This run uses the IHP SG13G2 PDK with a modified .lib file. The gates' delay, capacitance and power values were changed, so the results differ from those of the original IHP SG13G2. The other PDK files (.lef, .gds, wire RC) are unchanged.

==> config.mk <==
export PLATFORM = ihp-sg13g2
export DESIGN_NAME = multiword_comparator
export DESIGN_NICKNAME = d
export VERILOG_FILES = /design/src/rtl/multiword_comparator_pkg.sv /design/src/rtl/multiword_comparator_word_cmp.sv /design/src/rtl/multiword_comparator.sv
export SDC_FILE = /design/constraint.sdc
export NUM_CORES = 1
export LEC_CHECK = 0
export ABC_AREA = 1
export ABC_CLOCK_PERIOD_IN_PS = 1200
export BUFFER_PORTS_ARGS = -buffer_cell sg13g2_buf_4
export CAP_MARGIN = 30
export CORE_UTILIZATION = 55
export CTS_CLUSTER_DIAMETER = 30
export DETAILED_ROUTE_END_ITERATION = 16
export LIB_FILES = /design/modified/sg13g2_stdcell_typ_1p20V_25C.lib
export PLACE_DENSITY = 0.85
export SLEW_MARGIN = 20
export SYNTH_ARGS = -nofsm -noshare
export SYNTH_HDL_FRONTEND = slang
export SYNTH_SLANG_ARGS = --single-unit
==> constraint.sdc <==
create_clock -name clk -period 1.2 [get_ports clk]
set_input_delay 0.06 -clock clk [delete_from_list [all_inputs] [get_ports clk]]
set_output_delay 0.06 -clock clk [all_outputs]
set_load 0.02 [all_outputs]
==> src/rtl/multiword_comparator_pkg.sv <==
// Shared definitions for the multi-word comparator: relation-mode codes,
// FSM state encoding and the final relation-selection helper.
package multiword_comparator_pkg;

    // Relation selected by the mode input
    localparam logic [1:0] MODE_DIFF    = 2'b00;
    localparam logic [1:0] MODE_EQUAL   = 2'b01;
    localparam logic [1:0] MODE_LESS    = 2'b10;
    localparam logic [1:0] MODE_GREATER = 2'b11;

    // Frame sequencing states
    typedef enum logic [1:0] {
        IDLE = 2'b00,
        RUN  = 2'b01,
        DONE = 2'b10
    } state_t;

    // Turns the frame accumulators into the single-bit answer for a mode.
    // LESS/GREATER need a latched decision: identical frames are neither.
    function automatic logic relation_result(
        input logic [1:0] sel_mode,
        input logic       eq_acc,
        input logic       decided,
        input logic       lt
    );
        logic res;
        res = 1'b0;
        case (sel_mode)
            MODE_DIFF:    res = ~eq_acc;
            MODE_EQUAL:   res = eq_acc;
            MODE_LESS:    res = decided & lt;
            MODE_GREATER: res = decided & ~lt;
            default:      res = 1'b0;
        endcase
        return res;
    endfunction

endpackage

==> src/rtl/multiword_comparator_word_cmp.sv <==
// Single-word unsigned comparator: equality and less-than for one x/y pair.
module word_cmp #(
    parameter int WIDTH = 8
) (
    input  logic [WIDTH-1:0] i_x,
    input  logic [WIDTH-1:0] i_y,
    output logic             o_eq,
    output logic             o_lt
);

    // Pure combinational relation of the current word pair
    always_comb begin
        o_eq = (i_x == i_y);
        o_lt = (i_x < i_y);
    end

endmodule

==> src/rtl/multiword_comparator.sv <==
// Sequential wide comparator: consumes a frame of x/y word pairs (MSW first)
// and reports DIFF/EQUAL/LESS/GREATER once the whole frame is consumed.
// Optional feature macro: MULTIWORD_COMPARATOR_IDX_EN adds the first_idx
// output (index of the first mismatching word, or len if none).
module multiword_comparator
    import multiword_comparator_pkg::*;
#(
    parameter  int WIDTH     = 8,
    parameter  int MAX_WORDS = 16,
    localparam int LEN_W     = $clog2(MAX_WORDS + 1)
) (
    input  logic             clk,
    input  logic             reset,
    input  logic             start,
    input  logic [1:0]       mode,
    input  logic [LEN_W-1:0] len,
    input  logic             in_valid,
    output logic             in_ready,
    input  logic [WIDTH-1:0] x,
    input  logic [WIDTH-1:0] y,
    output logic             busy,
    output logic             done,
    output logic             r
`ifdef MULTIWORD_COMPARATOR_IDX_EN
    ,
    output logic [LEN_W-1:0] first_idx
`endif
);

    localparam logic [LEN_W-1:0] MAX_LEN = LEN_W'(MAX_WORDS);
    localparam logic [LEN_W-1:0] ONE_LEN = LEN_W'(1);

    // FSM and frame context
    state_t           r_state;
    state_t           w_state_nxt;
    logic [1:0]       r_mode;
    logic [1:0]       w_mode_nxt;
    logic [LEN_W-1:0] r_len;
    logic [LEN_W-1:0] w_len_nxt;
    logic [LEN_W-1:0] r_cnt;
    logic [LEN_W-1:0] w_cnt_nxt;

    // Accumulators: all-equal so far, first mismatch seen, its direction
    logic             r_eq_acc;
    logic             w_eq_acc_nxt;
    logic             r_decided;
    logic             w_decided_nxt;
    logic             r_lt;
    logic             w_lt_nxt;

    // Registered outputs
    logic             r_in_ready;
    logic             r_busy;
    logic             r_done;
    logic             r_res;
    logic             w_in_ready_nxt;
    logic             w_busy_nxt;
    logic             w_done_nxt;
    logic             w_res_nxt;

    // Derived per-cycle values
    logic [LEN_W-1:0] w_len_sat;
    logic [LEN_W-1:0] w_cnt_inc;
    logic             w_handshake;
    logic             w_word_eq;
    logic             w_word_lt;

`ifdef MULTIWORD_COMPARATOR_IDX_EN
    logic [LEN_W-1:0] r_mm_idx;
    logic [LEN_W-1:0] w_mm_idx_nxt;
    logic [LEN_W-1:0] r_first_idx;
    logic [LEN_W-1:0] w_first_idx_nxt;
`endif

    word_cmp #(
        .WIDTH (WIDTH)
    ) u_word_cmp (
        .i_x  (x),
        .i_y  (y),
        .o_eq (w_word_eq),
        .o_lt (w_word_lt)
    );

    // Length clamp, counter increment and handshake qualification
    always_comb begin
        if (len > MAX_LEN) begin
            w_len_sat = MAX_LEN;
        end else begin
            w_len_sat = len;
        end
        w_cnt_inc   = r_cnt + ONE_LEN;
        // in_ready is high exactly in RUN, so this ignores in_valid elsewhere
        w_handshake = r_in_ready & in_valid;
    end

    // Next-state and next-datapath logic; every value holds by default
    always_comb begin
        w_state_nxt   = r_state;
        w_mode_nxt    = r_mode;
        w_len_nxt     = r_len;
        w_cnt_nxt     = r_cnt;
        w_eq_acc_nxt  = r_eq_acc;
        w_decided_nxt = r_decided;
        w_lt_nxt      = r_lt;
`ifdef MULTIWORD_COMPARATOR_IDX_EN
        w_mm_idx_nxt  = r_mm_idx;
`endif
        case (r_state)
            IDLE: begin
                if (start) begin
                    w_mode_nxt    = mode;
                    w_len_nxt     = w_len_sat;
                    w_cnt_nxt     = {LEN_W{1'b0}};
                    w_eq_acc_nxt  = 1'b1;
                    w_decided_nxt = 1'b0;
                    w_lt_nxt      = 1'b0;
`ifdef MULTIWORD_COMPARATOR_IDX_EN
                    // A frame without a mismatch reports its own length
                    w_mm_idx_nxt  = w_len_sat;
`endif
                    if (w_len_sat == {LEN_W{1'b0}}) begin
                        w_state_nxt = DONE;
                    end else begin
                        w_state_nxt = RUN;
                    end
                end else begin
                    w_state_nxt = IDLE;
                end
            end
            RUN: begin
                if (w_handshake) begin
                    w_eq_acc_nxt = r_eq_acc & w_word_eq;
                    // Only the most significant differing word decides order
                    if (!r_decided && !w_word_eq) begin
                        w_decided_nxt = 1'b1;
                        w_lt_nxt      = w_word_lt;
`ifdef MULTIWORD_COMPARATOR_IDX_EN
                        w_mm_idx_nxt  = r_cnt;
`endif
                    end else begin
                        w_decided_nxt = r_decided;
                    end
                    w_cnt_nxt = w_cnt_inc;
                    if (w_cnt_inc == r_len) begin
                        w_state_nxt = DONE;
                    end else begin
                        w_state_nxt = RUN;
                    end
                end else begin
                    w_state_nxt = RUN;
                end
            end
            DONE: begin
                w_state_nxt = IDLE;
            end
            default: begin
                w_state_nxt = IDLE;
            end
        endcase
    end

    // Output values for the coming cycle, derived from the next state so the
    // registered outputs line up with the state they describe
    always_comb begin
        w_in_ready_nxt = (w_state_nxt == RUN);
        w_busy_nxt     = (w_state_nxt == RUN) || (w_state_nxt == DONE);
        w_done_nxt     = (w_state_nxt == DONE);
        if (w_state_nxt == DONE) begin
            w_res_nxt = relation_result(w_mode_nxt, w_eq_acc_nxt,
                                        w_decided_nxt, w_lt_nxt);
        end else begin
            w_res_nxt = r_res;
        end
`ifdef MULTIWORD_COMPARATOR_IDX_EN
        if (w_state_nxt == DONE) begin
            w_first_idx_nxt = w_mm_idx_nxt;
        end else begin
            w_first_idx_nxt = r_first_idx;
        end
`endif
    end

    // FSM state register
    always_ff @(posedge clk) begin
        if (reset) begin
            r_state <= IDLE;
        end else begin
            r_state <= w_state_nxt;
        end
    end

    // Frame context and accumulator registers
    always_ff @(posedge clk) begin
        if (reset) begin
            r_mode    <= MODE_DIFF;
            r_len     <= {LEN_W{1'b0}};
            r_cnt     <= {LEN_W{1'b0}};
            r_eq_acc  <= 1'b1;
            r_decided <= 1'b0;
            r_lt      <= 1'b0;
`ifdef MULTIWORD_COMPARATOR_IDX_EN
            r_mm_idx  <= {LEN_W{1'b0}};
`endif
        end else begin
            r_mode    <= w_mode_nxt;
            r_len     <= w_len_nxt;
            r_cnt     <= w_cnt_nxt;
            r_eq_acc  <= w_eq_acc_nxt;
            r_decided <= w_decided_nxt;
            r_lt      <= w_lt_nxt;
`ifdef MULTIWORD_COMPARATOR_IDX_EN
            r_mm_idx  <= w_mm_idx_nxt;
`endif
        end
    end

    // Registered outputs; r (and first_idx) only change on entry to DONE
    always_ff @(posedge clk) begin
        if (reset) begin
            r_in_ready  <= 1'b0;
            r_busy      <= 1'b0;
            r_done      <= 1'b0;
            r_res       <= 1'b0;
`ifdef MULTIWORD_COMPARATOR_IDX_EN
            r_first_idx <= {LEN_W{1'b0}};
`endif
        end else begin
            r_in_ready  <= w_in_ready_nxt;
            r_busy      <= w_busy_nxt;
            r_done      <= w_done_nxt;
            r_res       <= w_res_nxt;
`ifdef MULTIWORD_COMPARATOR_IDX_EN
            r_first_idx <= w_first_idx_nxt;
`endif
        end
    end

    assign in_ready  = r_in_ready;
    assign busy      = r_busy;
    assign done      = r_done;
    assign r         = r_res;
`ifdef MULTIWORD_COMPARATOR_IDX_EN
    assign first_idx = r_first_idx;
`endif

endmodule

==> ihp-sg13g2_excerpts/config.mk <==
# Some lines of ihp-sg13g2/config.mk
# A value set with ?= is a default, which the design's own settings replace.
export DONT_USE_CELLS += \
sg13g2_lgcp_1 \
sg13g2_sighold \
sg13g2_slgcp_1 \
sg13g2_dfrbp_2
export CORE_MARGIN ?= 17.5
export PLACE_DENSITY ?= 0.65
export MIN_ROUTING_LAYER    ?= Metal2
export MAX_ROUTING_LAYER    ?= Metal5
==> ihp-sg13g2_excerpts/tech.lef <==
# Some lines of ihp-sg13g2/lef/sg13g2_tech.lef
LAYER Metal1
  TYPE ROUTING ;
  DIRECTION HORIZONTAL ;
  PITCH 0.42 ;
  WIDTH 0.16 ;
END Metal1
LAYER Metal2
  TYPE ROUTING ;
  DIRECTION VERTICAL ;
  PITCH 0.48 ;
  WIDTH 0.20 ;
END Metal2
LAYER Metal3
  TYPE ROUTING ;
  DIRECTION HORIZONTAL ;
  PITCH 0.42 ;
  WIDTH 0.20 ;
END Metal3
LAYER Metal4
  TYPE ROUTING ;
  DIRECTION VERTICAL ;
  PITCH 0.48 ;
  WIDTH 0.20 ;
END Metal4
LAYER Metal5
  TYPE ROUTING ;
  DIRECTION HORIZONTAL ;
  PITCH 0.42 ;
  WIDTH 0.20 ;
END Metal5
# Some lines of ihp-sg13g2/lef/sg13g2_stdcell.lef
SITE CoreSite
  CLASS CORE ;
  SIZE 0.48 BY 3.78 ;
END CoreSite
==> ihp-sg13g2_excerpts/setRC.tcl <==
# Some lines of ihp-sg13g2/setRC.tcl
# Resistance in kohm and capacitance in pF, per um of wire. Final timing uses extracted values instead.
set_layer_rc -layer Metal2 -resistance 2.53519E-03 -capacitance 1.69121E-04
set_layer_rc -layer Metal3 -resistance 1.54329E-03 -capacitance 1.82832E-04
set_layer_rc -layer Metal4 -resistance 6.31424E-04 -capacitance 1.66454E-04
set_layer_rc -layer Metal5 -resistance 6.84051E-04 -capacitance 8.57431E-05
set_wire_rc -signal -resistance 2.07259E-03 -capacitance 1.73072E-04
set_wire_rc -clock -resistance 2.48603E-03 -capacitance 1.44812E-04
==> ihp-sg13g2_excerpts/modified/cells.lib <==
/* modified .lib: these are not the original PDK's values */
/* Excerpt of the modified library that the flow read. It holds, for a selection of cell families,
   the type with the most instances after synthesis of run 1. Some cells of the worst setup path
   after layout of run 1 are included. Delay tables are given for some arcs of that path, cut to the
   rows and columns near its slews and loads. Where several tables fit an arc's edges, the slowest
   sets its delay; tables that set no delay on this path are left out. Further tables are examples,
   with their first few index points only. Other cells, attributes and tables are omitted. */
/* /design/modified/sg13g2_stdcell_typ_1p20V_25C.lib (modified) */
library (sg13g2_stdcell_typ_1p20V_25C) {
  delay_model : table_lookup;
  capacitive_load_unit (1,pf);
  leakage_power_unit : "1pW";
  time_unit : "1ns";
  voltage_unit : "1V";
  input_threshold_pct_fall : 50;
  input_threshold_pct_rise : 50;
  nom_voltage : 1.2;
  output_threshold_pct_fall : 50;
  output_threshold_pct_rise : 50;
  slew_lower_threshold_pct_fall : 20;
  slew_lower_threshold_pct_rise : 20;
  slew_upper_threshold_pct_fall : 80;
  slew_upper_threshold_pct_rise : 80;
  power_lut_template (POWER_7x7ds1) {
    variable_1 : input_transition_time;
    variable_2 : total_output_net_capacitance;
  }
  lu_table_template (TIMING_DELAY_7x7ds1) {
    variable_1 : input_net_transition;
    variable_2 : total_output_net_capacitance;
  }
  power_lut_template (passive_POWER_7x1ds1) {
    variable_1 : input_transition_time;
  }
  cell (sg13g2_a21oi_1) {
    area : 9.072;
    cell_leakage_power : 139.662;
    pin (Y) {
      direction : "output";
      function : "!((A1*A2)+B1)";
    }
    pin (A1) {
      direction : "input";
      capacitance : 0.00373726;
      rise_capacitance : 0.00370254;
      fall_capacitance : 0.00377198;
    }
    pin (A2) {
      direction : "input";
      capacitance : 0.00378137;
      rise_capacitance : 0.00383882;
      fall_capacitance : 0.00372392;
    }
    pin (B1) {
      direction : "input";
      capacitance : 0.00356908;
      rise_capacitance : 0.00365651;
      fall_capacitance : 0.00348166;
    }
  }
  cell (sg13g2_a21oi_2) {
    area : 14.5152;
    pin (Y) {
      direction : "output";
      function : "!((A1*A2)+B1)";
      timing () {
        related_pin : "B1";
        timing_sense : negative_unate;
        timing_type : combinational;
        when : "(A1 * !A2)";
        cell_rise (TIMING_DELAY_7x7ds1) {
          index_1 ("0.0186, 0.0966");
          index_2 ("0.001, 0.0468");
          values ( \
            "0.0229135, 0.101003", \
            "0.037651, 0.121087" \
          );
        }
      }
    }
    pin (A1) {
      direction : "input";
      capacitance : 0.00720817;
      rise_capacitance : 0.00714006;
      fall_capacitance : 0.00727627;
    }
    pin (A2) {
      direction : "input";
      capacitance : 0.00753955;
      rise_capacitance : 0.00765249;
      fall_capacitance : 0.00742661;
    }
    pin (B1) {
      direction : "input";
      capacitance : 0.00699374;
      rise_capacitance : 0.00716925;
      fall_capacitance : 0.00681821;
    }
  }
  cell (sg13g2_and2_1) {
    area : 9.072;
    cell_leakage_power : 254.579;
    pin (X) {
      direction : "output";
      function : "(A*B)";
      timing () {
        related_pin : "A";
        timing_sense : positive_unate;
        timing_type : combinational;
        cell_rise (TIMING_DELAY_7x7ds1) {
          index_1 ("0.0186, 0.0966, 0.174");
          index_2 ("0.001, 0.0234");
          values ( \
            "0.0497231, 0.101311", \
            "0.0738654, 0.126184", \
            "0.0897082, 0.142646" \
          );
        }
      }
    }
    pin (A) {
      direction : "input";
      capacitance : 0.0031782;
      rise_capacitance : 0.00318046;
      fall_capacitance : 0.00317593;
    }
    pin (B) {
      direction : "input";
      capacitance : 0.00317015;
      rise_capacitance : 0.00323687;
      fall_capacitance : 0.00310343;
    }
  }
  cell (sg13g2_buf_8) {
    area : 23.5872;
    cell_leakage_power : 1253.77;
    pin (X) {
      direction : "output";
      function : "A";
      timing () {
        related_pin : "A";
        timing_sense : positive_unate;
        timing_type : combinational;
        cell_rise (TIMING_DELAY_7x7ds1) {
          index_1 ("0.0186, 0.0966, 0.174");
          index_2 ("0.001, 0.1872");
          values ( \
            "0.0324048, 0.0746524", \
            "0.0543335, 0.0972631", \
            "0.0686001, 0.112668" \
          );
        }
      }
    }
    pin (A) {
      direction : "input";
      capacitance : 0.00830881;
      rise_capacitance : 0.00844758;
      fall_capacitance : 0.00817004;
    }
  }
  cell (sg13g2_dfrbpq_1) {
    area : 48.9888;
    cell_leakage_power : 918.929;
    pin (Q) {
      direction : "output";
      function : "IQ";
      timing () {
        related_pin : "CLK";
        timing_sense : non_unate;
        timing_type : rising_edge;
        cell_rise (TIMING_DELAY_7x7ds1) {
          index_1 ("0.0186, 0.0966");
          index_2 ("0.0234, 0.039, 0.0648");
          values ( \
            "0.203832, 0.243682, 0.309803", \
            "0.238926, 0.278883, 0.344674" \
          );
        }
      }
    }
    pin (CLK) {
      direction : "input";
      capacitance : 0.0034344;
      rise_capacitance : 0.00368199;
      fall_capacitance : 0.00314555;
      internal_power () {
        rise_power (passive_POWER_7x1ds1) {
          index_1 ("0.0186, 0.0966");
          values ( \
            "0.00927931, 0.00895482" \
          );
        }
      }
    }
    pin (D) {
      direction : "input";
      capacitance : 0.00176033;
      rise_capacitance : 0.00174782;
      fall_capacitance : 0.00177285;
    }
    pin (RESET_B) {
      direction : "input";
      capacitance : 0.00630746;
      rise_capacitance : 0.00631977;
      fall_capacitance : 0.00629719;
    }
    ff (IQ,IQN) {
      clear : "RESET_B'";
      clocked_on : "CLK";
      next_state : "D";
    }
  }
  cell (sg13g2_inv_1) {
    area : 5.4432;
    cell_leakage_power : 122.226;
    pin (Y) {
      direction : "output";
      function : "!(A)";
    }
    pin (A) {
      direction : "input";
      capacitance : 0.00255203;
      rise_capacitance : 0.00259809;
      fall_capacitance : 0.00250598;
    }
  }
  cell (sg13g2_inv_2) {
    area : 7.2576;
    pin (Y) {
      direction : "output";
      function : "!(A)";
      timing () {
        related_pin : "A";
        timing_sense : negative_unate;
        timing_type : combinational;
        cell_fall (TIMING_DELAY_7x7ds1) {
          index_1 ("0.0186, 0.0966");
          index_2 ("0.001, 0.0468");
          values ( \
            "0.012285, 0.0508835", \
            "0.0242949, 0.0832468" \
          );
        }
      }
    }
    pin (A) {
      direction : "input";
      capacitance : 0.00505064;
      rise_capacitance : 0.005141;
      fall_capacitance : 0.00496028;
    }
  }
  cell (sg13g2_nand2_1) {
    area : 7.2576;
    cell_leakage_power : 98.3072;
    pin (Y) {
      direction : "output";
      function : "!(A*B)";
      internal_power () {
        related_pin : "B";
        rise_power (POWER_7x7ds1) {
          index_1 ("0.0186, 0.0966, 0.174");
          index_2 ("0.001, 0.0234");
          values ( \
            "0.00163043, 0.00175375", \
            "0.00150292, 0.00163996", \
            "0.00160016, 0.00158842" \
          );
        }
      }
    }
    pin (A) {
      direction : "input";
      capacitance : 0.00291479;
      rise_capacitance : 0.00295692;
      fall_capacitance : 0.00287266;
    }
    pin (B) {
      direction : "input";
      capacitance : 0.0030079;
      rise_capacitance : 0.00312699;
      fall_capacitance : 0.0028888;
    }
  }
  cell (sg13g2_nand2b_2) {
    area : 14.5152;
    pin (Y) {
      direction : "output";
      function : "!(!A_N*B)";
      timing () {
        related_pin : "B";
        timing_sense : negative_unate;
        timing_type : combinational;
        cell_rise (TIMING_DELAY_7x7ds1) {
          index_1 ("0.0186, 0.0966");
          index_2 ("0.001, 0.0468");
          values ( \
            "0.0149802, 0.0640171", \
            "0.0286131, 0.0956317" \
          );
        }
      }
    }
    pin (A_N) {
      direction : "input";
      capacitance : 0.00222168;
      rise_capacitance : 0.00225441;
      fall_capacitance : 0.00218895;
    }
    pin (B) {
      direction : "input";
      capacitance : 0.00567182;
      rise_capacitance : 0.00576546;
      fall_capacitance : 0.00557817;
    }
  }
  cell (sg13g2_nand3_1) {
    area : 9.072;
    pin (Y) {
      direction : "output";
      function : "!(A*B*C)";
      timing () {
        related_pin : "C";
        timing_sense : negative_unate;
        timing_type : combinational;
        cell_fall (TIMING_DELAY_7x7ds1) {
          index_1 ("0.0186, 0.0966, 0.174");
          index_2 ("0.001, 0.0234, 0.039");
          values ( \
            "0.0422918, 0.14246, 0.211228", \
            "0.0613407, 0.165585, 0.234721", \
            "0.0739179, 0.185135, 0.255183" \
          );
        }
      }
    }
    pin (A) {
      direction : "input";
      capacitance : 0.00290857;
      rise_capacitance : 0.0029449;
      fall_capacitance : 0.00287224;
    }
    pin (B) {
      direction : "input";
      capacitance : 0.00303958;
      rise_capacitance : 0.00314606;
      fall_capacitance : 0.00293311;
    }
    pin (C) {
      direction : "input";
      capacitance : 0.00300896;
      rise_capacitance : 0.00313125;
      fall_capacitance : 0.00288667;
    }
  }
  cell (sg13g2_nor2_1) {
    area : 7.2576;
    cell_leakage_power : 162.53;
    pin (Y) {
      direction : "output";
      function : "!(A+B)";
      timing () {
        related_pin : "A";
        timing_sense : negative_unate;
        timing_type : combinational;
        cell_rise (TIMING_DELAY_7x7ds1) {
          index_1 ("0.0186, 0.0966");
          index_2 ("0.001, 0.0234");
          values ( \
            "0.0314609, 0.129688", \
            "0.049208, 0.15303" \
          );
        }
      }
      internal_power () {
        related_pin : "B";
        rise_power (POWER_7x7ds1) {
          index_1 ("0.0186, 0.0966");
          index_2 ("0.001, 0.0234, 0.039");
          values ( \
            "0.00118087, 0.00140174, 0.00140306", \
            "0.00113677, 0.00126783, 0.00128661" \
          );
        }
      }
    }
    pin (A) {
      direction : "input";
      capacitance : 0.00297987;
      rise_capacitance : 0.00295194;
      fall_capacitance : 0.0030078;
    }
    pin (B) {
      direction : "input";
      capacitance : 0.00286068;
      rise_capacitance : 0.00293291;
      fall_capacitance : 0.00278843;
    }
  }
  cell (sg13g2_o21ai_1) {
    area : 9.072;
    cell_leakage_power : 255.813;
    pin (Y) {
      direction : "output";
      function : "!((A1+A2)*B1)";
      timing () {
        related_pin : "A1";
        timing_sense : negative_unate;
        timing_type : combinational;
        cell_rise (TIMING_DELAY_7x7ds1) {
          index_1 ("0.0186, 0.0966");
          index_2 ("0.001, 0.0234, 0.039");
          values ( \
            "0.0421101, 0.140885, 0.20852", \
            "0.0600694, 0.1613, 0.229113" \
          );
        }
      }
    }
    pin (A1) {
      direction : "input";
      capacitance : 0.00448416;
      rise_capacitance : 0.00460736;
      fall_capacitance : 0.00436096;
    }
    pin (A2) {
      direction : "input";
      capacitance : 0.004443;
      rise_capacitance : 0.00469163;
      fall_capacitance : 0.00419437;
    }
    pin (B1) {
      direction : "input";
      capacitance : 0.00426881;
      rise_capacitance : 0.00438849;
      fall_capacitance : 0.00414912;
    }
  }
  cell (sg13g2_tiehi) {
    area : 7.2576;
    cell_leakage_power : 87.0991;
    pin (L_HI) {
      direction : "output";
      function : "1";
    }
  }
  cell (sg13g2_xnor2_1) {
    area : 14.5152;
    cell_leakage_power : 311.627;
    pin (Y) {
      direction : "output";
      function : "!(A^B)";
    }
    pin (A) {
      direction : "input";
      capacitance : 0.00713967;
      rise_capacitance : 0.00718182;
      fall_capacitance : 0.00709752;
    }
    pin (B) {
      direction : "input";
      capacitance : 0.00646215;
      rise_capacitance : 0.0064892;
      fall_capacitance : 0.0064351;
    }
  }
  cell (sg13g2_xor2_1) {
    area : 14.5152;
    pin (X) {
      direction : "output";
      function : "(A^B)";
      timing () {
        related_pin : "B";
        timing_sense : positive_unate;
        timing_type : combinational;
        when : "!A";
        cell_rise (TIMING_DELAY_7x7ds1) {
          index_1 ("0.0186, 0.0966, 0.174");
          index_2 ("0.001, 0.0234");
          values ( \
            "0.0531497, 0.144376", \
            "0.075385, 0.168154", \
            "0.0905023, 0.183325" \
          );
        }
      }
      timing () {
        related_pin : "B";
        timing_sense : non_unate;
        timing_type : combinational;
        cell_rise (TIMING_DELAY_7x7ds1) {
          index_1 ("0.0186, 0.0966, 0.174");
          index_2 ("0.001, 0.0234, 0.039");
          values ( \
            "0.0357728, 0.130013, 0.194042", \
            "0.0544628, 0.152862, 0.217207", \
            "0.0651538, 0.172134, 0.237277" \
          );
        }
      }
    }
    pin (A) {
      direction : "input";
      capacitance : 0.00729649;
      rise_capacitance : 0.00738334;
      fall_capacitance : 0.00720964;
    }
    pin (B) {
      direction : "input";
      capacitance : 0.00652222;
      rise_capacitance : 0.0066253;
      fall_capacitance : 0.00641915;
    }
  }
}
# results with the modified .lib
=== After elaboration in Yosys (flattened, before gate mapping) ===
Index checks and enable logic that the tools add are counted.

* Flip-flop bits (word level): 21
* Input port bits: 27
* Output and inout port bits: 4

* Reduce and logical (&&, ||, !) cells: 10
* Bitwise logic cells: 6
* Muxes and demuxes: 23
* Add/sub/neg operators: 1
* Equal/unequal tests: 10
* $lt $le $gt $ge: 2

{| class="wikitable"
|+ Operator list
! cell !! count
|-
| 5-bit 2-to-1 mux || 3
|-
| 2-bit 2-to-1 mux || 6
|-
| 5-bit one-hot mux with 2 select lines || 1
|-
| 8-bit equality test || 1
|-
| 8-bit less-than comparator || 1
|-
| 1-bit 2-to-1 mux || 8
|-
| 2-bit by 1-bit equality test with 1-bit output (second input constant) || 3
|-
| 2-bit equality test (second input constant) || 3
|-
| 1-bit one-hot mux with 2 select lines || 3
|-
| 5-bit by 1-bit adder with 5-bit output (second input constant) || 1
|-
| 5-bit equality test || 1
|-
| 5-bit greater-than comparator (second input constant) || 1
|-
| 5-bit logical NOT || 1
|-
| 1-bit bitwise AND || 4
|-
| 2-bit logical NOT || 2
|-
| 2-bit inequality test (second input constant) || 2
|-
| 1-bit one-hot mux with 4 select lines || 1
|-
| 2-bit one-hot mux with 2 select lines || 1
|-
| 3-bit AND reduction || 1
|-
| 1-bit logical NOT || 2
|-
| 1-bit NOT || 2
|-
| 2-bit AND reduction || 1
|-
| 2-bit nonzero test || 1
|-
| 1-bit logical AND || 1
|-
| 1-bit logical OR || 1
|}

=== Logic depth before layout (Yosys ltp) ===
Gate-level depths: netlist of run 1.

* Depth after elaboration: 9
* Depth in mapped cells: 14
* Depth with buffers taken out: 14

=== Cells and area by module ===
From an unflattened synthesis of run 1, not the netlist that was laid out.

* Cell total of the unflattened synthesis: 189
* Area total of the unflattened synthesis: 2349.5 sq um

{| class="wikitable"
|+ Modules (own cells, without submodules)
! module !! times used !! sequential area each (sq um) !! cells each !! area each (sq um)
|-
| multiword_comparator || 1 || 930.8 || 141 || 1934.0
|-
| word_cmp || 1 || 0.0 || 48 || 415.5
|}

=== Worst setup path after synthesis of run 1 ===
No wires, ideal clock.

* Kind: register -> register
* From: reg r_in_ready, in the netlist in_ready
* To: reg r_res, in the netlist r
* Required time: 1092 ps
* Setup slack: 393 ps
* Arrival time: 699 ps
* Cell stages (with the launch flop): 10
* Clock period less this slack: 807 ps
* Cells stage by stage: dfrbpq_1 inv_4 nor2_2 inv_1 nor2_2 nand2_1 a21oi_1 nor2b_1 nand3_1 a21oi_1

* Cells in the longest elaborated chain, start to end: 6
* Elaborated cells on any way between the ends: 15
* Classes of those cells: eq/ne (1); mux (9); bitwise (5)

{| class="wikitable"
|+ Ends and longest elaborated chain
! item !! line !! RTL
|-
| from (decl) || multiword_comparator.sv:52 || <nowiki>logic r_in_ready;</nowiki>
|-
| from (signal assigned) || multiword_comparator.sv:228 || <nowiki>r_in_ready <= w_in_ready_nxt;</nowiki>
|-
| 1-bit bitwise AND (*) || multiword_comparator.sv:93 || <nowiki>w_handshake = r_in_ready & in_valid;</nowiki>
|-
| 1-bit 2-to-1 mux || multiword_comparator.sv:131 || <nowiki>if (w_handshake) begin</nowiki>
|-
| 1-bit one-hot mux with 2 select lines || multiword_comparator.sv:108 || <nowiki>case (r_state)</nowiki>
|-
| 1-bit NOT || multiword_comparator_pkg.sv:32 || <nowiki>MODE_GREATER: res = decided & ~lt;</nowiki>
|-
| 1-bit bitwise AND || multiword_comparator_pkg.sv:32 ||
|-
| 1-bit one-hot mux with 4 select lines || multiword_comparator_pkg.sv:28 || <nowiki>case (sel_mode)</nowiki>
|-
| to (signal assigned) || multiword_comparator.sv:231 || <nowiki>r_res <= w_res_nxt;</nowiki>
|-
| to (decl) || multiword_comparator.sv:55 || <nowiki>logic r_res;</nowiki>
|}

Every way passes the cells marked *; elsewhere a longest branch is shown, timed or not.
A chain may end at the register's enable or synchronous reset.

=== Worst setup path in the final report of run 1 ===
* From: reg r_cnt[0]
* To: reg r_res, in the netlist r

* Cells in the longest elaborated chain, start to end: 6

{| class="wikitable"
|+ Ends and longest elaborated chain
! item !! line !! RTL
|-
| from (decl) || multiword_comparator.sv:40 || <nowiki>logic [LEN_W-1:0] r_cnt;</nowiki>
|-
| from (signal assigned) || multiword_comparator.sv:197 || <nowiki>r_cnt <= {LEN_W{1'b0}};</nowiki>
|-
| from (signal assigned) || multiword_comparator.sv:207 || <nowiki>r_cnt <= w_cnt_nxt;</nowiki>
|-
| 5-bit by 1-bit adder with 5-bit output || multiword_comparator.sv:91 || <nowiki>w_cnt_inc = r_cnt + ONE_LEN;</nowiki>
|-
| 5-bit equality test || multiword_comparator.sv:144 || <nowiki>if (w_cnt_inc == r_len) begin</nowiki>
|-
| 2-bit 2-to-1 mux || multiword_comparator.sv:144 ||
|-
| 2-bit 2-to-1 mux || multiword_comparator.sv:131 ||
|-
| 2-bit one-hot mux with 2 select lines || multiword_comparator.sv:108 ||
|-
| 2-bit equality test || multiword_comparator.sv:168 || <nowiki>if (w_state_nxt == DONE) begin</nowiki>
|}

No other way between the ends.

=== Use of the excerpt's cells after synthesis of run 1 ===
{| class="wikitable"
|+ Instances and area
! cell !! count !! area of all instances (sq um)
|-
| nand2_1 || 32 || 232.2
|-
| nor2_1 || 25 || 181.4
|-
| inv_1 || 24 || 130.6
|-
| dfrbpq_1 || 19 || 930.8
|-
| a21oi_1 || 10 || 90.7
|-
| o21ai_1 || 8 || 72.6
|-
| nand3_1 || 7 || 63.5
|-
| xnor2_1 || 6 || 87.1
|-
| xor2_1 || 3 || 43.5
|-
| nand2b_2 || 2 || 29.0
|-
| and2_1 || 2 || 18.1
|-
| buf_8 || 1 || 23.6
|-
| a21oi_2 || 1 || 14.5
|-
| inv_2 || 1 || 7.3
|-
| tiehi || 1 || 7.3
|-
| other types (11) || 31 || 321.0
|-
| total || 173 || 2253.3
|}

=== Worst setup path after layout of run 1, arc by arc ===
Extracted parasitics: loads include the wires, and delays are computed at the effective capacitance, not at the whole load.

* Kind: register -> register
* Launch clock arrival: 0.1042 ns

{| class="wikitable"
|+ Arcs
! cell !! pins !! transitions !! wire delay to the input (ns) !! input slew (ns) !! fanout !! output load (pF) !! cell delay (ns) !! arrival at the output (ns)
|-
| dfrbpq_1 || CLK -> Q || rise -> rise || 0.0000 || 0.0347 || 7 || 0.0344 || 0.2390 || 0.3431
|-
| nand3_1 || A -> Y || rise -> fall || 0.0001 || 0.1330 || 2 || 0.0065 || 0.0853 || 0.4285
|-
| nand2b_2 || A_N -> Y || fall -> fall || 0.0000 || 0.0677 || 3 || 0.0181 || 0.1087 || 0.5372
|-
| xor2_1 || B -> X || fall -> rise || 0.0002 || 0.0524 || 2 || 0.0102 || 0.0833 || 0.6207
|-
| xor2_1 || B -> X || rise -> rise || 0.0001 || 0.0779 || 2 || 0.0083 || 0.1001 || 0.7208
|-
| nand3_1 || C -> Y || rise -> fall || 0.0001 || 0.0669 || 1 || 0.0063 || 0.0783 || 0.7992
|-
| nand2b_2 || B -> Y || fall -> rise || 0.0001 || 0.0593 || 2 || 0.0138 || 0.0383 || 0.8376
|-
| inv_2 || A -> Y || rise -> fall || 0.0001 || 0.0330 || 2 || 0.0112 || 0.0239 || 0.8616
|-
| a21oi_2 || B1 -> Y || fall -> rise || 0.0001 || 0.0176 || 1 || 0.0060 || 0.0313 || 0.8930
|-
| a21oi_1 || A2 -> Y || rise -> fall || 0.0001 || 0.0302 || 1 || 0.0026 || 0.0313 || 0.9243
|}

* Arrival time: 0.9243 ns
* Required time: 1.2070 ns
* Setup slack: 0.2826 ns

# results with the modified .lib
==> impl_metrics.tcl, run 1 <==
set metrics [dict create \
    gp_congestion 0.542 \
    holdWs_ps 74.8 \
    antenna_found_initial 0 \
    final_antenna_net_count 0 \
    rsz0062_at_grt "false" \
    hp-class "input port to flip-flop" \
    seqCellArea_um2 931 \
    port_buffers 30 \
    htreeDepth 2 \
    cts_made_buffers 5 \
    yosysTopAreaCell "dfrbpq_1" \
    hpwl_um 3510 \
    yosys-top-cells-area "dfrbpq_1 (41%), nand2_1 (10%), nor2_1 (8.1%), inv_1 (5.8%), a21oi_1 (4.0%)" \
    die_w_um 99.0 \
    final_max_slew_viol_count 0 \
    placed_cell_area_mm2 0.00280 \
    multi_input_area_mm2 0.00112 \
    clk_pin_slew_worst_paths_ps 40 \
    grt_max_degree 9 \
    drt-total-wl_um 4120 \
    fmax_mhz 1090 \
    cp_slowest_stage_delay_ps 240 \
    die_area_mm2 0.00980 \
    grt_pass1_vias 1147 \
    yosysUniqueCellTypes 26 \
    critPathLaunchType "flip-flop" \
    r2r_cells 9 \
    setup_viol 0 \
    wire_per_inst_um 18.1 \
    crit_path_end_kind "flip-flop" \
    drt_iter0_markers 69 \
    die_h_um 99.0 \
    cts_tree "built" \
    fin_setup_tns_ps 0 \
    core_mm2 0.00383 \
    ios 31 \
    peakVddDrop_mv 4.36 \
    yosysMostFrequentCell "nand2_1" \
    yosys_register_bits 19 \
    outcome "complete, no violations" \
    drive_gt1_frac 0.207 \
    clk_path_buf_depth 2 \
    synthesis.area_mm2 0.00225 \
    vias 1161 \
    overflow 0 \
    area_delta_synth_final_pct 26.7 \
    stdcell_area_mm2 0.00286 \
    cts.sinks 19 \
    slew_headroom 0.936 \
    critPathMaxFanout 7 \
    std_cell_rows 16 \
    finalHoldViolations 0 \
    grt_pass1_wl_um 6710 \
    ys_warn_count 1 \
    diodes 0 \
    path_cells "nand3_1, nand2b_2, xor2_1, xor2_1, nand3_1, nand2b_2, inv_2, a21oi_2, a21oi_1" \
    drc 0 \
    cpMaxStageDelayCell "dfrbpq_1" \
    synth_common_cells "nand2_1 (32), nor2_1 (25), inv_1 (24)" \
    drv_cap 0 \
    worstMarginPinSlew_ps 161 \
    syn_inst 173 \
    p_leak_nw 118 \
    clock-skew-final_ps 3.11 \
    vias_per_cell 5.11 \
    ctsResizeCount 0 \
    grt_use_total 0.0630 \
    insertion_delay_ps 110 \
    postCtsSetupRepairBufs 0 \
    n_tap_cell 0 \
    required_ps 1210 \
    fin_crit_sh 0.764 \
    min_path_cells 3 \
    first_pass_iters 4 \
    synth_top_area_share 0.413 \
    synth_area_per_cell_um2 13.0 \
    hold_buffers 0 \
    final_nets 255 \
    timing_worst_setup_path_type "flip-flop to flip-flop" \
    critical_path_arrival_ps 920 \
    num-fill-cells 206 \
    period_needed_ps 917 \
    synth_ff_type "dfrbpq_1" \
    root_buffer "buf_2" \
    initial_core_util 0.588 \
    ys_seq_area_frac 0.413 \
    drv_fanout 0 \
    power_density_mw_per_mm2 417 \
]
logic make-up (layout without fill, tap and decap cells):
| group | Yosys count | after routing | share of synthesized area |
|---|---|---|---|
| other cells | 1 | 19 | 0.00322 |
| xor+xnor | 9 | 9 | 0.0580 |
| buf+inv | 29 | 65 | 0.0862 |
| simple gates | 91 | 91 | 0.337 |
| flops | 19 | 19 | 0.413 |
| compound gates | 24 | 24 | 0.103 |
report_power, final:
part	internal [mW]	switching, mW
combinational	0.0718	0.111
sequential	0.744	0.0114
clock	0.101	0.151
layer usage:
metal / global-route usage / up-vias / routed length (um)
Metal3: 0.0866 / 29 / 1650
Metal2: 0.177 / 485 / 2360
Metal4: 0 / 2 / 105
Metal5: 0 / - / 8
Metal1: - / 645 / -
area by class of cell:
cell class,instances,share of cell area
Multi-Input combinational cell,124,0.393
Tie cell,19,0.0483
Clock buffer,6,0.0210
Inverter,26,0.0521
Timing Repair Buffer,33,0.160
Sequential cell,19,0.326
state kept, by name, indices dropped and copies added, names as in the netlist:
signal	flops
r_mode	2
r_lt	1
r_cnt	5
done	1
r_decided	1
r_eq_acc	1
r	1
busy	1
r_len	5
in_ready	1
stage by stage:
stage	utilization	total power, mW	cells	setup WS, ps
after floorplan	-	0.867	191	393
after global placement	0.730	0.934	221	326
after detailed placement	0.730	0.944	221	299
after CTS	0.745	1.20	227	286
after global routing	0.745	1.25	227	193
final	0.745	1.19	227	283
cells in the final DEF, fill, tap and decap left out, drive strengths merged:
cell type,count
buf,39
nand2,32
nor2,29
inv,26
dfrbpq,19
tiehi,19
a21oi,11
nand2b,10
o21ai,8
nand3,7
nor3,7
xnor2,6
a22oi,5
xor2,3
and2,2
nor2b,2
nand4,1
nor4,1
worst max-delay path, delay by kind of cell (launching register included):
| kind | cells | cell delay, ps |
|---|---|---|
| xor+xnor | 2 | 180 |
| compound gates | 2 | 60 |
| buf+inv | 1 | 20 |
| flops | 1 | 240 |
| simple gates | 4 | 320 |
path summary, 6_finish.rpt:
check	slack [ps]	start	end
worst max-delay path	280	r_cnt[0]	r
worst min-delay path	70	len[1]	r_len[1]
worst max register to register	280	r_cnt[0]	r
worst min register to register	270	r_cnt[4]	r_cnt[4]
No activity file was read; power rests on OpenSTA's default activity.
==> run 2, diff against run 1 <==
--- a/config.mk
+++ b/config.mk
@@ -5,15 +5,16 @@
 export SDC_FILE = /design/constraint.sdc
 export NUM_CORES = 1
 export LEC_CHECK = 0
-export ABC_AREA = 1
-export ABC_CLOCK_PERIOD_IN_PS = 1200
+export ABC_AREA = 0
+export ABC_CLOCK_PERIOD_IN_PS = 800
 export BUFFER_PORTS_ARGS = -buffer_cell sg13g2_buf_4
 export CAP_MARGIN = 30
-export CORE_UTILIZATION = 55
+export CORE_ASPECT_RATIO = 1.1
+export CORE_UTILIZATION = 49
 export CTS_CLUSTER_DIAMETER = 30
 export DETAILED_ROUTE_END_ITERATION = 16
 export LIB_FILES = /design/modified/sg13g2_stdcell_typ_1p20V_25C.lib
-export PLACE_DENSITY = 0.85
+export PLACE_DENSITY = 0.79
 export SLEW_MARGIN = 20
 export SYNTH_ARGS = -nofsm -noshare
 export SYNTH_HDL_FRONTEND = slang
==> constraint.sdc (replaced) <==
create_clock -name clk -period 0.8 [get_ports clk]
set_input_delay 0.04 -clock clk [delete_from_list [all_inputs] [get_ports clk]]
set_output_delay 0.04 -clock clk [all_outputs]
set_load 0.02 [all_outputs]
# results with the modified .lib
==> impl_metrics.tcl, run 2 <==
set metrics [dict create \
    outcome "complete, but fails checks" \
    violations "setup timing" \
    seq_power_share 0.601 \
    reg_top3 "r_cnt: 5 flops, r_len: 5 flops, r_mode: 2 flops" \
    initial_core_util 0.527 \
    drt_iter0_markers 94 \
    required_ps 810 \
    clock-skew-final_ps 13.9 \
    crit_buf_inv 2 \
    p_clk_frac 0.227 \
    critPathLaunchType "flip-flop" \
    first_pass_iters 4 \
    hp-class "input port to flip-flop" \
    path_cells "nand3_1, buf_2, xnor2_1, a221oi_1, o21ai_1, buf_1, and4_1, nor3_2, a21o_1" \
    worstHoldStart "reset" \
    fmax_mhz 1190 \
    drc 0 \
    cts.sinks 19 \
    reg2reg_to "r" \
    peakVddDrop_mv 9.84 \
    reg2reg_from "r_cnt[0]" \
    ys_warn_count 1 \
    drv_fanout 0 \
    rsz0062_at_grt "true" \
    hpwl_um 4100 \
    htreeDepth 2 \
    drt-total-wl_um 5020 \
    timing_worst_setup_path_type "flip-flop to flip-flop" \
    std_cell_rows 18 \
    antenna_found_initial 0 \
    area_delta_synth_final_pct 38.3 \
    yosys-top-cells-area "dfrbpq_1 (40%), a21oi_1 (6.2%), nor2b_1 (6.2%), xnor2_1 (5.6%), nand3b_1 (5.4%)" \
    internal-power_mw 1.44 \
    drive_gt1_frac 0.234 \
    insertion_delay_ps 110 \
    critical_path_arrival_ps 850 \
    n_tap_cell 0 \
    ys_seq_area_frac 0.397 \
    crit_family "flip-flops" \
    syn_inst 164 \
    crit_path_end_kind "flip-flop" \
    min_path_cells 2 \
    dr_wl_metal4_um 288 \
    final_antenna_net_count 0 \
    vias_per_cell 5.46 \
    wire_per_inst_um 20.2 \
    fin_ws_ps -38.9 \
    r2r_cells 9 \
    cp_slowest_stage_delay_ps 200 \
    die_area_mm2 0.0109 \
    yosys_register_bits 19 \
    totalPowerFinal_mw 1.89 \
    p_leak_nw 150 \
    yosysUniqueCellTypes 27 \
    synth_ff_type "dfrbpq_1" \
    synthesis.area_mm2 0.00234 \
    port_buffers 30 \
    mostFrequentLayoutCells "buf_1 (31), buf_4 (31), tiehi (19)" \
    grt_pass1_wl_um 8010 \
    wl_metal3_um 2000 \
    die_h_um 108 \
    period_needed_ps 839 \
    clk_pin_slew_worst_paths_ps 50 \
    die_w_um 101 \
    yosysMostFrequentCell "dfrbpq_1" \
    combPwrFrac 0.171 \
    clk_path_buf_depth 2 \
    final_max_slew_viol_count 0 \
    gp_congestion 0.508 \
    cts_tree "built" \
    slew_headroom 0.952 \
    whs_endpoint "r_lt" \
    grt_pass1_vias 1313 \
    cpMaxStageDelayCell "dfrbpq_2" \
    routedLengthmetal2_um 2730 \
    rrSetupSlack_ps -40 \
    grt_max_degree 9 \
    ios 31 \
    drv_cap 0 \
    overflow 0 \
    vias 1355 \
    synth_top_area_share 0.397 \
    cts_made_buffers 5 \
    root_buffer "buf_2" \
    fin_crit_sh 1.05 \
    critPathMaxFanout 6 \
    fin_setup_tns_ps -38.9 \
    p_sw_frac 0.241 \
    finalHoldViolations 0 \
    core_mm2 0.00444 \
    setup_viol 1 \
    synth_common_cells "dfrbpq_1 (19), a21oi_1 (16), nand2_1 (16), nor2b_1 (16), nor2_1 (15)" \
    final_nets 274 \
    p_switching_uw 456 \
    worstMarginPinSlew_ps 120 \
    diodes 0 \
    yosysTopAreaCell "dfrbpq_1" \
    power_density_mw_per_mm2 584 \
    synth_area_per_cell_um2 14.3 \
    grt_use_total 0.0668 \
]
-- run 2: area by class of cell --
type	instances	area [um^2]
Clock buffer	8	74.4
Fill cell	227	1200
Inverter	4	21.8
Multi-Input combinational cell	134	1370
Sequential cell	19	945
Tie cell	19	138
Timing Repair Buffer	64	691
-- run 2: worst max-delay path by stage --
stage	from	depth (start not counted)	endpoint
finish	r_cnt[0]	9	r
floorplan	r_cnt[1]	7	r
detailed placement	r_cnt[4]	7	r
global route	r_cnt[0]	9	r
global placement	r_cnt[1]	7	r
CTS	r_cnt[0]	9	r
-- run 2: timing repair --
item / CTS / global route
endpoints found under the setup margin: 2 / 11
gates resized for setup: 4 / 6
setup buffers: 2 / 5
hold buffers: 0 / 0
pin swaps: 5 / 3
-- run 2: cell families (layout without fill, tap and decap cells) --
logic type | after synthesis | in the layout | synth area share
AND/OR/NAND/NOR | 86 | 86 | 0.343
flip-flops | 19 | 19 | 0.397
XOR/XNOR | 12 | 12 | 0.0744
AO/OA/AOI/OAI | 36 | 36 | 0.153
other | 1 | 19 | 0.00310
buffers and inverters | 10 | 76 | 0.0294
-- run 2: power by group through the flow --
stage | Combinational (mW) | Sequential, mW | Clock [mW]
after floorplan | 0.154 | 1.15 | 0
after global placement | 0.294 | 1.15 | 0
after detailed placement | 0.307 | 1.15 | 0
after CTS | 0.311 | 1.14 | 0.430
after global routing | 0.358 | 1.14 | 0.469
final | 0.324 | 1.14 | 0.431
-- run 2: worst reg2reg max path, stage by stage, from the launching register on --
cell and delay [ps]:
dfrbpq_2 200, nand3_1 60, buf_2 50, xnor2_1 60, a221oi_1 110, o21ai_1 50, buf_1 40, and4_1 60
nor3_2 60, a21o_1 40
-- run 2: metal layers --
layer   GRT usage  vias up  part of all wire
Metal1          -      733                 -
Metal2      0.188      565              0.54
Metal3     0.0931       57              0.40
Metal4    0.00287        0             0.057
Metal5          0        -                 0
-- run 2: per-stage QoR --
| step | instances | hold slack, ps | instance area, um^2 | setup slack, ps | util |
|---|---|---|---|---|---|
| 2_1_floorplan | 182 | 116 | 2490 | -1.08 | - |
| 3_3_place_gp | 233 | 147 | 3070 | -9.74 | 0.692 |
| 3_5_place_dp | 233 | 150 | 3070 | -56.8 | 0.692 |
| 4_1_cts | 243 | 29.8 | 3190 | -38.5 | 0.717 |
| 5_1_grt | 248 | 22.9 | 3240 | -81.5 | 0.729 |
| 6_report | 248 | 27.7 | 3240 | -38.9 | 0.729 |
==> run 3, diff against run 2 <==
--- a/config.mk
+++ b/config.mk
@@ -10,11 +10,11 @@
 export BUFFER_PORTS_ARGS = -buffer_cell sg13g2_buf_4
 export CAP_MARGIN = 30
 export CORE_ASPECT_RATIO = 1.1
-export CORE_UTILIZATION = 49
+export CORE_UTILIZATION = 45
 export CTS_CLUSTER_DIAMETER = 30
 export DETAILED_ROUTE_END_ITERATION = 16
 export LIB_FILES = /design/modified/sg13g2_stdcell_typ_1p20V_25C.lib
-export PLACE_DENSITY = 0.79
+export PLACE_DENSITY = 0.74
 export SLEW_MARGIN = 20
 export SYNTH_ARGS = -nofsm -noshare
 export SYNTH_HDL_FRONTEND = slang
# results with the modified .lib
==> impl_metrics.tcl, run 3 (synthesis results as in run 2) <==
set metrics [dict create \
    final_antenna_net_count 0 \
    placed_cell_area_mm2 0.00307 \
    fin_ws_ps -72.7 \
    htreeDepth 2 \
    die_area_mm2 0.0115 \
    vias 1382 \
    drv_fanout 0 \
    grt_pass1_vias 1403 \
    period_needed_ps 873 \
    violations "setup timing" \
    worstHoldStart "reset" \
    worstMarginPinSlew_ps 115 \
    critPathMaxFanout 6 \
    n_tap_cell 0 \
    drt_iter0_markers 88 \
    drv_cap 0 \
    hold_buffers 0 \
    die_h_um 111 \
    path_cells "nand4_1, nor3_2, a221oi_1, o21ai_1, buf_1, nor2_2, nor4_2, a21o_1" \
    cts_tree "built" \
    critical_path_arrival_ps 870 \
    wire_per_inst_um 20.6 \
    drc 0 \
    first_pass_iters 4 \
    final_max_slew_viol_count 0 \
    totalPowerFinal_mw 2.00 \
    seqCellArea_um2 945 \
    gp_congestion 0.558 \
    crit_family "simple AND/OR/NAND/NOR gates" \
    insertion_delay_ps 110 \
    required_ps 800 \
    finalHoldViolations 0 \
    drive_gt1_frac 0.242 \
    diodes 0 \
    grt_max_degree 9 \
    multi_input_area_mm2 0.00138 \
    area_delta_synth_final_pct 39.9 \
    drt-total-wl_um 5110 \
    crit_path_end_kind "flip-flop" \
    dr.max_layer_used "Metal5" \
    fin_setup_tns_ps -92.0 \
    stdcell_area_mm2 0.00328 \
    grt_pass1_wl_um 8450 \
    p_leak_nw 191 \
    routedLengthmetal2_um 2770 \
    root_buffer "buf_4" \
    final_nets 274 \
    reg2reg_to "r" \
    antenna_found_initial 0 \
    setup_viol 2 \
    power_density_mw_per_mm2 610 \
    critPathLaunchType "flip-flop" \
    r2r_cells 8 \
    num-fill-cells 256 \
    die_w_um 104 \
    whs_endpoint "in_ready" \
    hpwl_um 4080 \
    std_cell_rows 19 \
    dr_wl_metal4_um 242 \
    initial_core_util 0.479 \
    layout_commonest_cell "buf_4" \
    wl_metal3_um 2090 \
    clk_pin_slew_worst_paths_ps 30 \
    core_mm2 0.00490 \
    cp_slowest_stage_delay_ps 210 \
    outcome "complete, but fails checks" \
    reg_top3 "r_cnt: 5 flops, r_len: 5 flops, r_mode: 2 flops" \
    fin_crit_sh 1.09 \
    vias_per_cell 5.57 \
    hp-class "input port to flip-flop" \
    port_buffers 30 \
    rrSetupSlack_ps -70 \
    cts.sinks 19 \
    cpMaxStageDelayCell "dfrbpq_2" \
    fmax_mhz 1150 \
    mostFrequentLayoutCells "buf_4 (36), buf_1 (31), tiehi (19)" \
    ios 31 \
    rsz0062_at_grt "true" \
    crit_buf_inv 1 \
    timing_worst_setup_path_type "flip-flop to flip-flop" \
    holdWs_ps 31.8 \
    clk_path_buf_depth 2 \
    min_path_cells 2 \
    clock-skew-final_ps 3.30 \
    peakVddDrop_mv 5.91 \
    grt_use_total 0.0672 \
    cts_made_buffers 5 \
    reg2reg_from "r_cnt[1]" \
    slew_headroom 0.954 \
    overflow 0 \
]
-- run 3: worst register-to-register path, delay by kind of cell, from the launching register on --
family | cells | stage delay (ps)
AO/OA/AOI/OAI | 3 | 190
buffers and inverters | 1 | 50
flip-flops | 1 | 210
AND/OR/NAND/NOR | 4 | 310
-- run 3: cell type report --
type | count | area share
multi-input combinational | 134 | 0.421
timing repair buffer | 64 | 0.211
sequential | 19 | 0.288
tie | 19 | 0.0421
clock buffer | 8 | 0.0310
inverter | 4 | 0.00664
-- run 3: per-stage QoR --
| step | utilization | worst slack (ps) | std cells |
|---|---|---|---|
| floorplan | - | -1.08 | 182 |
| global placement | 0.626 | -17.4 | 232 |
| detailed placement | 0.626 | -63.7 | 232 |
| CTS | 0.668 | -42.1 | 250 |
| global route | 0.669 | -114 | 248 |
| finish | 0.669 | -72.7 | 248 |
-- run 3: layer usage --
metal	up-vias	track usage
Metal3	46	0.0927
Metal5	-	0
Metal1	730	-
Metal4	2	0.00338
Metal2	604	0.185
-- run 3: worst max-delay path by stage --
stage / cells after the start / slack, ps / endpoint / from
after floorplan: 7 / -1 / r / r_cnt[1]
after global placement: 7 / -20 / r / r_cnt[1]
after detailed placement: 7 / -60 / r / r_cnt[2]
after CTS: 9 / -40 / r / r_cnt[0]
after global routing: 8 / -110 / r / r_cnt[4]
final: 8 / -70 / r / r_cnt[1]
-- run 3: where the power goes --
group / switching (mW) / total [mW] / internal [mW]
clock network: 0.261 / 0.532 / 0.271
logic: 0.182 / 0.323 / 0.141
registers: 0.0223 / 1.14 / 1.12
-- run 3: timing repair --
action,CTS,global route
endpoints found under the setup margin,2,5
pin swaps,9,5
resized for setup,6,7
setup buffers,11,3
